### src/rtl/clk_src_ctrl_if.sv
// Config port and clock bus of the divided-clock source controller.
interface clk_src_ctrl_if #(
  parameter int unsigned DIV_W = 16
);
  logic             cfg_valid;
  logic             cfg_ready;
  logic [1:0]       cfg_op;
  logic [4:0]       cfg_ch;
  logic [DIV_W-1:0] cfg_div;
  logic             cfg_err;
  logic [31:0]      clk_out;
  logic [31:0]      ch_running;

  // Requester side: test sequencer / register block and clock consumers
  modport master (
    output cfg_valid, cfg_op, cfg_ch, cfg_div,
    input  cfg_ready, cfg_err, clk_out, ch_running
  );

  // Controller side
  modport slave (
    input  cfg_valid, cfg_op, cfg_ch, cfg_div,
    output cfg_ready, cfg_err, clk_out, ch_running
  );
endinterface

### src/rtl/clk_src_ctrl.sv
// Sequences up to 32 glitch-free divided clocks; per-channel OFF/RUN/STOP control.
module clk_src_ctrl #(
  parameter int unsigned NUM_CH  = 32,
  parameter int unsigned DIV_W   = 16,
  parameter int unsigned DIV_RST = 0
) (
  input  logic         clk,
  input  logic         rst_n,
  clk_src_ctrl_if.slave cfg_if
);

  localparam int unsigned CH_W  = 5;
  localparam int unsigned BUS_W = 32;

  localparam logic [1:0] OP_SET_DIV = 2'b00;
  localparam logic [1:0] OP_ENABLE  = 2'b01;
  localparam logic [1:0] OP_DISABLE = 2'b10;
  localparam logic [1:0] OP_RESTART = 2'b11;

  // ST_LAST: running low phase, stop instead of the next rise
  typedef enum logic [1:0] {ST_OFF, ST_RUN, ST_LAST, ST_STOP} ch_state_e;

  typedef struct packed {
    logic             vld;
    logic [1:0]       op;
    logic [CH_W-1:0]  ch;
    logic [DIV_W-1:0] div;
  } cfg_req_t;

  cfg_req_t         req_q, req_d;
  logic             ready_q;
  logic             err_q, err_d;

  ch_state_e        st_q   [NUM_CH];
  ch_state_e        st_d   [NUM_CH];
  logic [DIV_W-1:0] cnt_q  [NUM_CH];
  logic [DIV_W-1:0] cnt_d  [NUM_CH];
  logic [DIV_W-1:0] div_q  [NUM_CH];
  logic [DIV_W-1:0] div_d  [NUM_CH];
  logic [DIV_W-1:0] pdiv_q [NUM_CH];
  logic [DIV_W-1:0] pdiv_d [NUM_CH];
  logic [NUM_CH-1:0] pflag_q, pflag_d;
  logic [NUM_CH-1:0] out_q, out_d;
  logic [NUM_CH-1:0] run_q, run_d;

  logic [NUM_CH-1:0] ch_hit, set_v, en_v, dis_v, tc;
  logic              in_range, restart_all;

  assign cfg_if.cfg_ready  = ready_q;
  assign cfg_if.cfg_err    = err_q;
  assign cfg_if.clk_out    = BUS_W'(out_q);
  assign cfg_if.ch_running = BUS_W'(run_q);

  // Capture the accepted request and decode it for the following edge
  always_comb begin
    req_d     = '0;
    req_d.vld = cfg_if.cfg_valid && ready_q;
    req_d.op  = cfg_if.cfg_op;
    req_d.ch  = cfg_if.cfg_ch;
    req_d.div = cfg_if.cfg_div;

    ch_hit   = '0;
    set_v    = '0;
    en_v     = '0;
    dis_v    = '0;
    tc       = '0;
    in_range = 1'b0;
    restart_all = req_q.vld && (req_q.op == OP_RESTART);
    for (int c = 0; c < NUM_CH; c++) begin
      ch_hit[c] = (req_q.ch == CH_W'(c));
      set_v[c]  = req_q.vld && ch_hit[c] && (req_q.op == OP_SET_DIV);
      en_v[c]   = req_q.vld && ch_hit[c] && (req_q.op == OP_ENABLE);
      dis_v[c]  = req_q.vld && ch_hit[c] && (req_q.op == OP_DISABLE);
      tc[c]     = (cnt_q[c] == div_q[c]);
    end
    in_range = |ch_hit;
    err_d    = req_q.vld && !restart_all && !in_range;
  end

  // Handshake and request pipeline registers
  always_ff @(posedge clk or negedge rst_n) begin
    if (!rst_n) begin
      ready_q <= 1'b0;
      err_q   <= 1'b0;
      req_q   <= '0;
    end else begin
      ready_q <= 1'b1;
      err_q   <= err_d;
      req_q   <= req_d;
    end
  end

  // Per-channel next state: counting, toggling, start/stop and divider updates
  always_comb begin
    st_d    = st_q;
    cnt_d   = cnt_q;
    div_d   = div_q;
    pdiv_d  = pdiv_q;
    pflag_d = pflag_q;
    out_d   = out_q;
    run_d   = '0;
    for (int i = 0; i < NUM_CH; i++) begin
      if (restart_all && (st_q[i] != ST_OFF)) begin
        // Common phase origin: restart the low phase with any pending divider
        cnt_d[i]   = '0;
        out_d[i]   = 1'b0;
        pflag_d[i] = 1'b0;
        if (pflag_q[i]) div_d[i] = pdiv_q[i];
        if (st_q[i] == ST_STOP) st_d[i] = ST_OFF;
      end else begin
        case (st_q[i])
          ST_OFF: begin
            cnt_d[i]   = '0;
            out_d[i]   = 1'b0;
            pflag_d[i] = 1'b0;
            if (pflag_q[i]) div_d[i] = pdiv_q[i];
            if (en_v[i]) st_d[i] = ST_RUN;
            if (set_v[i]) div_d[i] = req_q.div;
          end
          ST_RUN: begin
            if (tc[i]) begin
              out_d[i]   = ~out_q[i];
              cnt_d[i]   = '0;
              pflag_d[i] = 1'b0;
              if (pflag_q[i]) div_d[i] = pdiv_q[i];
            end else begin
              cnt_d[i] = cnt_q[i] + DIV_W'(1);
            end
            if (dis_v[i]) begin
              if (out_q[i]) begin
                // High phase always completes; falling at tc ends it here
                st_d[i] = tc[i] ? ST_OFF : ST_STOP;
              end else if ((cnt_q[i] == '0) || tc[i]) begin
                st_d[i]  = ST_OFF;
                out_d[i] = 1'b0;
                cnt_d[i] = '0;
              end else begin
                st_d[i] = ST_LAST;
              end
            end
          end
          ST_LAST: begin
            if (tc[i]) begin
              st_d[i]    = ST_OFF;
              cnt_d[i]   = '0;
              pflag_d[i] = 1'b0;
              if (pflag_q[i]) div_d[i] = pdiv_q[i];
            end else begin
              cnt_d[i] = cnt_q[i] + DIV_W'(1);
            end
          end
          ST_STOP: begin
            if (tc[i]) begin
              out_d[i]   = 1'b0;
              cnt_d[i]   = '0;
              pflag_d[i] = 1'b0;
              if (pflag_q[i]) div_d[i] = pdiv_q[i];
              st_d[i]    = en_v[i] ? ST_RUN : ST_OFF;
            end else begin
              cnt_d[i] = cnt_q[i] + DIV_W'(1);
              if (en_v[i]) st_d[i] = ST_RUN;
            end
          end
          default: st_d[i] = ST_OFF;
        endcase
        // Running channels take a new divider only at their next toggle
        if (set_v[i] && (st_q[i] != ST_OFF)) begin
          pdiv_d[i]  = req_q.div;
          pflag_d[i] = 1'b1;
        end
      end
      run_d[i] = (st_d[i] != ST_OFF);
    end
  end

  // Per-channel state registers
  always_ff @(posedge clk or negedge rst_n) begin
    if (!rst_n) begin
      out_q   <= '0;
      run_q   <= '0;
      pflag_q <= '0;
      for (int i = 0; i < NUM_CH; i++) begin
        st_q[i]   <= ST_OFF;
        cnt_q[i]  <= '0;
        div_q[i]  <= DIV_W'(DIV_RST);
        pdiv_q[i] <= DIV_W'(DIV_RST);
      end
    end else begin
      out_q   <= out_d;
      run_q   <= run_d;
      pflag_q <= pflag_d;
      for (int i = 0; i < NUM_CH; i++) begin
        st_q[i]   <= st_d[i];
        cnt_q[i]  <= cnt_d[i];
        div_q[i]  <= div_d[i];
        pdiv_q[i] <= pdiv_d[i];
      end
    end
  end

endmodule

### src/flat_wrapper.sv
// flat-port wrapper written by rule: the top's interface ports become plain ports
module clk_src_ctrl_flat 
#(
  parameter int unsigned NUM_CH  = 32,
  parameter int unsigned DIV_W   = 16,
  parameter int unsigned DIV_RST = 0
)
  (clk, rst_n, cfg_if_cfg_valid, cfg_if_cfg_op, cfg_if_cfg_ch, cfg_if_cfg_div, cfg_if_cfg_ready, cfg_if_cfg_err, cfg_if_clk_out, cfg_if_ch_running);
  clk_src_ctrl_if #(.DIV_W(DIV_W)) cfg_if_i ();
  input  logic clk;
  input  logic rst_n;
  input wire logic [$bits(cfg_if_i.cfg_valid)-1:0] cfg_if_cfg_valid;
  input wire logic [$bits(cfg_if_i.cfg_op)-1:0] cfg_if_cfg_op;
  input wire logic [$bits(cfg_if_i.cfg_ch)-1:0] cfg_if_cfg_ch;
  input wire logic [$bits(cfg_if_i.cfg_div)-1:0] cfg_if_cfg_div;
  output wire logic [$bits(cfg_if_i.cfg_ready)-1:0] cfg_if_cfg_ready;
  output wire logic [$bits(cfg_if_i.cfg_err)-1:0] cfg_if_cfg_err;
  output wire logic [$bits(cfg_if_i.clk_out)-1:0] cfg_if_clk_out;
  output wire logic [$bits(cfg_if_i.ch_running)-1:0] cfg_if_ch_running;
  assign cfg_if_i.cfg_valid = cfg_if_cfg_valid;
  assign cfg_if_i.cfg_op = cfg_if_cfg_op;
  assign cfg_if_i.cfg_ch = cfg_if_cfg_ch;
  assign cfg_if_i.cfg_div = cfg_if_cfg_div;
  assign cfg_if_cfg_ready = cfg_if_i.cfg_ready;
  assign cfg_if_cfg_err = cfg_if_i.cfg_err;
  assign cfg_if_clk_out = cfg_if_i.clk_out;
  assign cfg_if_ch_running = cfg_if_i.ch_running;
  clk_src_ctrl #(.NUM_CH(NUM_CH), .DIV_W(DIV_W), .DIV_RST(DIV_RST)) u_core (.clk(clk), .rst_n(rst_n), .cfg_if(cfg_if_i));
endmodule
### config.mk
export PLATFORM = ihp-sg13g2
export DESIGN_NAME = clk_src_ctrl_flat
export DESIGN_NICKNAME = d
export VERILOG_FILES = /design/src/rtl/clk_src_ctrl_if.sv /design/src/rtl/clk_src_ctrl.sv /design/src/flat_wrapper.sv
export SDC_FILE = /design/constraint.sdc
export NUM_CORES = 2
export LEC_CHECK = 0
export BUFFER_PORTS_ARGS = -buffer_cell sg13g2_buf_2
export CAP_MARGIN = 20
export CORE_ASPECT_RATIO = 0.7
export CORE_MARGIN = 24
export CORE_UTILIZATION = 62
export CTS_BUF_LIST = sg13g2_buf_2
export DETAILED_ROUTE_END_ITERATION = 10
export PLACE_DENSITY = 0.85
export SLEW_MARGIN = 20
export SYNTH_ARGS = -nofsm -noshare
export SYNTH_HDL_FRONTEND = slang
export SYNTH_SLANG_ARGS = --single-unit
### constraint.sdc
create_clock -name clk -period 4 [get_ports clk]
set_input_delay 0.2 -clock clk [delete_from_list [all_inputs] [get_ports clk]]
set_output_delay 0.2 -clock clk [all_outputs]
set_load 0.05 [all_outputs]
Word level (Yosys, flattened, before mapping) --
Index checks and enable logic that the tools add are counted.
Operators by class: multiplexer cells 1024, equal/unequal tests 258, bitwise gates (word level) 64, add/subtract/negate cells 32, reduce and logical (&&, ||, !) cells 521
Operators by type and width (count):
- $mux 16 | 288
- $pmux 16 s3 | 32
- $pmux 16 s2 | 32
- $mux 2 | 288
- $add 16x1->16 const B | 32
- $eq 16x16->1 | 32
- $logic_not 16->1 | 32
- $mux 1 | 288
- $pmux 2 s4 | 32
- $logic_and 1x1->1 | 196
- $ne 3x1->1 const B | 64
- $eq 2x2->1 const B | 66
- $ne 4x1->1 const B | 32
- $reduce_and 2->1 | 64
- $reduce_bool 2->1 | 64
- $reduce_bool 4->1 | 32
- $pmux 1 s3 | 32
- $reduce_or 3->1 | 32
- $eq 5x5->1 const B | 16
- $eq 2x1->1 const B | 33
- $logic_not 2->1 | 33
- $not 1->1 | 64
- $pmux 1 s2 | 32
- $reduce_or 2->1 | 32
- 8 further kinds | 51
Word-level totals: input port bits 26, flip-flop bits (word level) 1722, output and inout port bits 66, word-level logic and storage cells 2098

Longest topological paths before layout --
depth after elaboration 8, gate-level depth with buffers 11, depth with buffers taken out 6

Worst setup path after synthesis --
Ideal clock, no wire load.
path kind reg-to-reg, from register u_core.cnt_q[261] in the netlist's numbering, to register u_core.div_q[261] in the netlist's numbering, stages on the path, launching flop included 10, library setup time 0.122 ns, period minus slack after synthesis 1.408 ns, required time 3.878 ns, arrival 1.286 ns, buffers on the path 3, slack 2.592 ns, cell sequence dfrbpq_1 buf_16 xnor2_1 nand4_1 nor4_2 o21ai_1 buf_8 buf_16 mux2_1 mux2_1
Between the ends: longest elaborated chain between the ends 2
RTL lines:
- start, declared | line clk_src_ctrl.sv:36 | logic [DIV_W-1:0] cnt_q [NUM_CH];
- start signal, assigned by index | line clk_src_ctrl.sv:194 | cnt_q[i] <= cnt_d[i];
- $eq 16x16->1 | line clk_src_ctrl.sv:74 | tc[c] = (cnt_q[c] == div_q[c]);
- $ne 3x1->1 (no source line)
- end signal, assigned by index | line clk_src_ctrl.sv:185 | div_q[i] <= DIV_W'(DIV_RST);
- end signal, assigned by index | line clk_src_ctrl.sv:195 | div_q[i] <= div_d[i];
- end, declared | line clk_src_ctrl.sv:38 | logic [DIV_W-1:0] div_q [NUM_CH];
Every way passes these cells. A chain may end at the register's enable or synchronous reset.

Worst setup path in the final report --
from register u_core.req_q[21] in the netlist's numbering, to register u_core.div_q[349] in the netlist's numbering
Between the ends: longest elaborated chain between the ends 5, elaborated cells on any way between the ends 9, those cells by class eq/ne: 2; mux: 3; reduce/logical: 4
RTL lines:
- start, declared | line clk_src_ctrl.sv:30 | cfg_req_t req_q, req_d;
- start signal, assigned | line clk_src_ctrl.sv:89 | req_q <= req_d;
- $logic_not 2->1 | line clk_src_ctrl.sv:71 | set_v[c] = req_q.vld && ch_hit[c] && (req_q.op == OP_SET_DIV);
- $logic_and 1x1->1 | line clk_src_ctrl.sv:71
- $mux 16 | line clk_src_ctrl.sv:118 | if (set_v[i]) div_d[i] = req_q.div;
- $pmux 16 s2 | line clk_src_ctrl.sv:111 | case (st_q[i])
- $mux 16 | line clk_src_ctrl.sv:103 | if (restart_all && (st_q[i] != ST_OFF)) begin
Several ways; a longest one is shown, not always the timed one.

==> metrics <==
path type of the worst setup path reg2reg; Metal3 WL between 100000 and 150000 um; Reg2Reg Launch Point u_core.req_q[21]; max cap viols 0; worst path arrival time between 3000 and 4000 ps; first-pass GRT wire length 470200 um; fin crit period just under 3000 ps; synthesized area per cell approximately 21 um^2; Unique masters post-synth 39; gpl congestion 0.4843; setup bufs post-CTS 0; Die Y ~480 um; design area 163900 um^2; FF+latch count, synth 1721; clock root cell buf_2; cell area after synthesis 168600 um^2; top routing layer in use Metal5; Static Leakage 7507 nW; DRC viols 0; Critical Path Fanout Max 8; DRT iter0 DRCs 3891; Worst Hold End u_core.req_q[19]; H-tree depth 6; outcome finished, violations left; most frequent cells in the layout dfrbpq_1 (1721), mux2_1 (1548), buf_1 (795); Ys Warns 1; WL Metal2 147900 um; ys flop type dfrbpq_1; Slowest-stage cell, CP nor2_1; clk_skew about 67 ps; area grow syn2layout -2.787%; die width 671.3 um; Critical R2R Capture u_core.div_q[349]; Startpoint Class flop; CTS clk-pin slew, worst paths ~60 ps; worst reg2reg setup slack 1110 ps; CP startpoint u_core.req_q[21]; I/O pins 92; All-Layer GR Usage 11.98%; largest net degree at the start of global routing 17; unrepaired setup endpoints after global routing false; Routed Antenna Nets 0; effective utilization at floorplan 62.81%; CP endpoint kind flop; DP Area 157800 um^2; hold path depth 3; Slowest Stage Delay on Critical Path 760 ps; Hold Startpoint cfg_if_cfg_ch[3]; Slew headroom 59.02%; via count 60060; Mapped Nets 8093; drt first pass iters 5; cells after synthesis ~8100; area of the core roughly 270000 um^2; Req. time, crit path 4750 ps; fmax 0.3459 GHz; number of tapcells 0; IO Port Bufs 90; Finish-stage setup viols 0; Clock Tree Buf Depth 4; routed length per instance 37.21 um; violated checks max-fanout violations; number of global-route vias before repair 61910; sequential share of the synthesized area 50.00%; CTS sink cnt 1721; Power Internal 26.82 mW; Layout Nets 8302; Total Wirelength 314100 um; Comb power frac 6.6%; n_diodes 0; Flop pwr share 72.9%; max-fanout violation count 1; vias per inst 7.113; Final period util 72.27%; NetSw 5.935 mW; final core occ 61.06%; row cnt between 100 and 150; WHS ~210 ps; Net Sw Frac 18.11%; most common cell after layout, fill and taps aside dfrbpq_1; post-DP HPWL 235700 um; initial antenna violation count 5; share of cells above drive strength 1 7.592%; Metal4 wire length 16080 um; gr ovfl total 0; setup tns final 0 ps; clock share of power between 20% and 30%; DIE AREA 325100 um^2; fin. max-slew vios 0; critical-path cell list inv_1 > nand2_1 > nor2_1 > nand3_1 > buf_1 > mux2_1; Final Hold Violating Endpoints 0; Clk Latency, worst-skew pair 910 ps; Slew @ Worst Pin about 1000 ps; Cell Pwr Density roughly 200 nW/um^2; VDD IR-drop max 5.649 mV; total CTS buffers 446; worst-case reg-to-reg path depth 6; TritonCTS clock tree built; Worst Hold Class in2reg
## metrics by stage
step | worst slack [ps] | instances | total power, mW
final | 1109 | 8443 | 32.77
after global routing | 962.9 | 8443 | 33.50
after CTS | 1206 | 8426 | 32.55
after detailed placement | 1217 | 7762 | 26.38
after global placement | 1329 | 7762 | 26.30
after floorplan | 2592 | 8067 | 25.63
## power by group through the flow
stage	Clock (mW)	Sequential (mW)	Combinational, mW
3_5_place_dp	0	24.3	2.09
3_3_place_gp	0	24.3	2.02
4_1_cts	6.54	23.9	2.13
5_1_grt	7.30	23.9	2.33
6_report	6.71	23.9	2.18
2_1_floorplan	0	24.2	1.41
## cells in the mapped netlist, types with 3 or more instances
cell	count	area share, %
nand2_2	3	0.019
xnor2_1	451	3.9
dfrbpq_1	1721	50
or3_1	17	0.13
a22oi_1	27	0.17
nor2_2	3	0.019
mux2_1	1548	17
nand4_1	219	1.4
mux2_2	14	0.17
nor4_2	20	0.26
nand3b_1	17	0.13
buf_1	285	1.2
or2_1	93	0.50
and2_1	86	0.46
o21ai_1	211	1.1
inv_1	87	0.28
and4_1	119	1.0
nand2_1	262	1.1
nor3_2	3	0.029
nor2_1	613	2.6
xor2_1	541	4.7
buf_16	55	1.5
buf_2	332	1.8
a221oi_1	36	0.31
nor4_1	210	1.4
or4_1	11	0.095
nor2b_1	20	0.11
a21o_1	38	0.29
buf_8	249	3.5
a21oi_1	116	0.62
and3_1	30	0.23
nand3_1	213	1.1
buf_4	289	2.5
nand2b_1	41	0.22
nor3_1	83	0.45
## critical path: cells and delay by family (launching register included)
| family | cells | cell delay (ps) |
|---|---|---|
| muxes | 1 | 180 |
| DFF | 1 | 240 |
| buffers and inverters | 2 | 550 |
| and+or+nand+nor | 3 | 1800 |
## repair_timing
action	4_1_cts	5_1_grt
hold buffers	49	17
gates resized for setup	0	0
hold endpoints to repair	86	17
## how the worst max path moves through the flow
stage / to / slack, ps / cells after the start
CTS: u_core.div_q[467] / 1210 / 8
detailed placement: u_core.div_q[349] / 1220 / 6
global route: u_core.div_q[467] / 960 / 8
finish: u_core.div_q[349] / 1110 / 6
global placement: u_core.div_q[350] / 1330 / 6
floorplan: u_core.div_q[261] / 2590 / 9
## cell families (layout without fill, tap and decap cells)
logic type,Yosys count,after routing,share of synthesized area (%)
buffers and inverters,1298,1674,10.75
AO/OA/AOI/OAI,428,428,2.529
AND/OR/NAND/NOR,2064,2064,11.35
flip-flops,1721,1721,50.00
XOR/XNOR,992,992,8.539
other,2,2,0.008608
multiplexers,1562,1562,16.82
## flip-flops by register name, summed over array words and instances (netlist names)
register	count
u_core.cnt_q	512
u_core.div_q	512
u_core.pdiv_q	512
u_core.st_q	64
u_core.cfg_if.ch_running	32
u_core.cfg_if.clk_out	32
u_core.pflag_q	32
u_core.req_q	24
u_core.cfg_if.cfg_ready	1
## layout make-up
class	count	area (um^2)
clock buffer	465	4218
clock inverter	150	854.6
fill	12540	104600
inverter	88	480.8
multi-input combinational	5046	66180
sequential	1721	84310
tie	2	14.52
timing repair buffer	971	7871
## metal layers
metal	track usage [%]	vias up
Metal5	0.07813	-
Metal1	-	29020
Metal3	20.79	2135
Metal4	0.6396	76
Metal2	26.96	28830
Note: power is estimated with default switching activity, not from simulation.
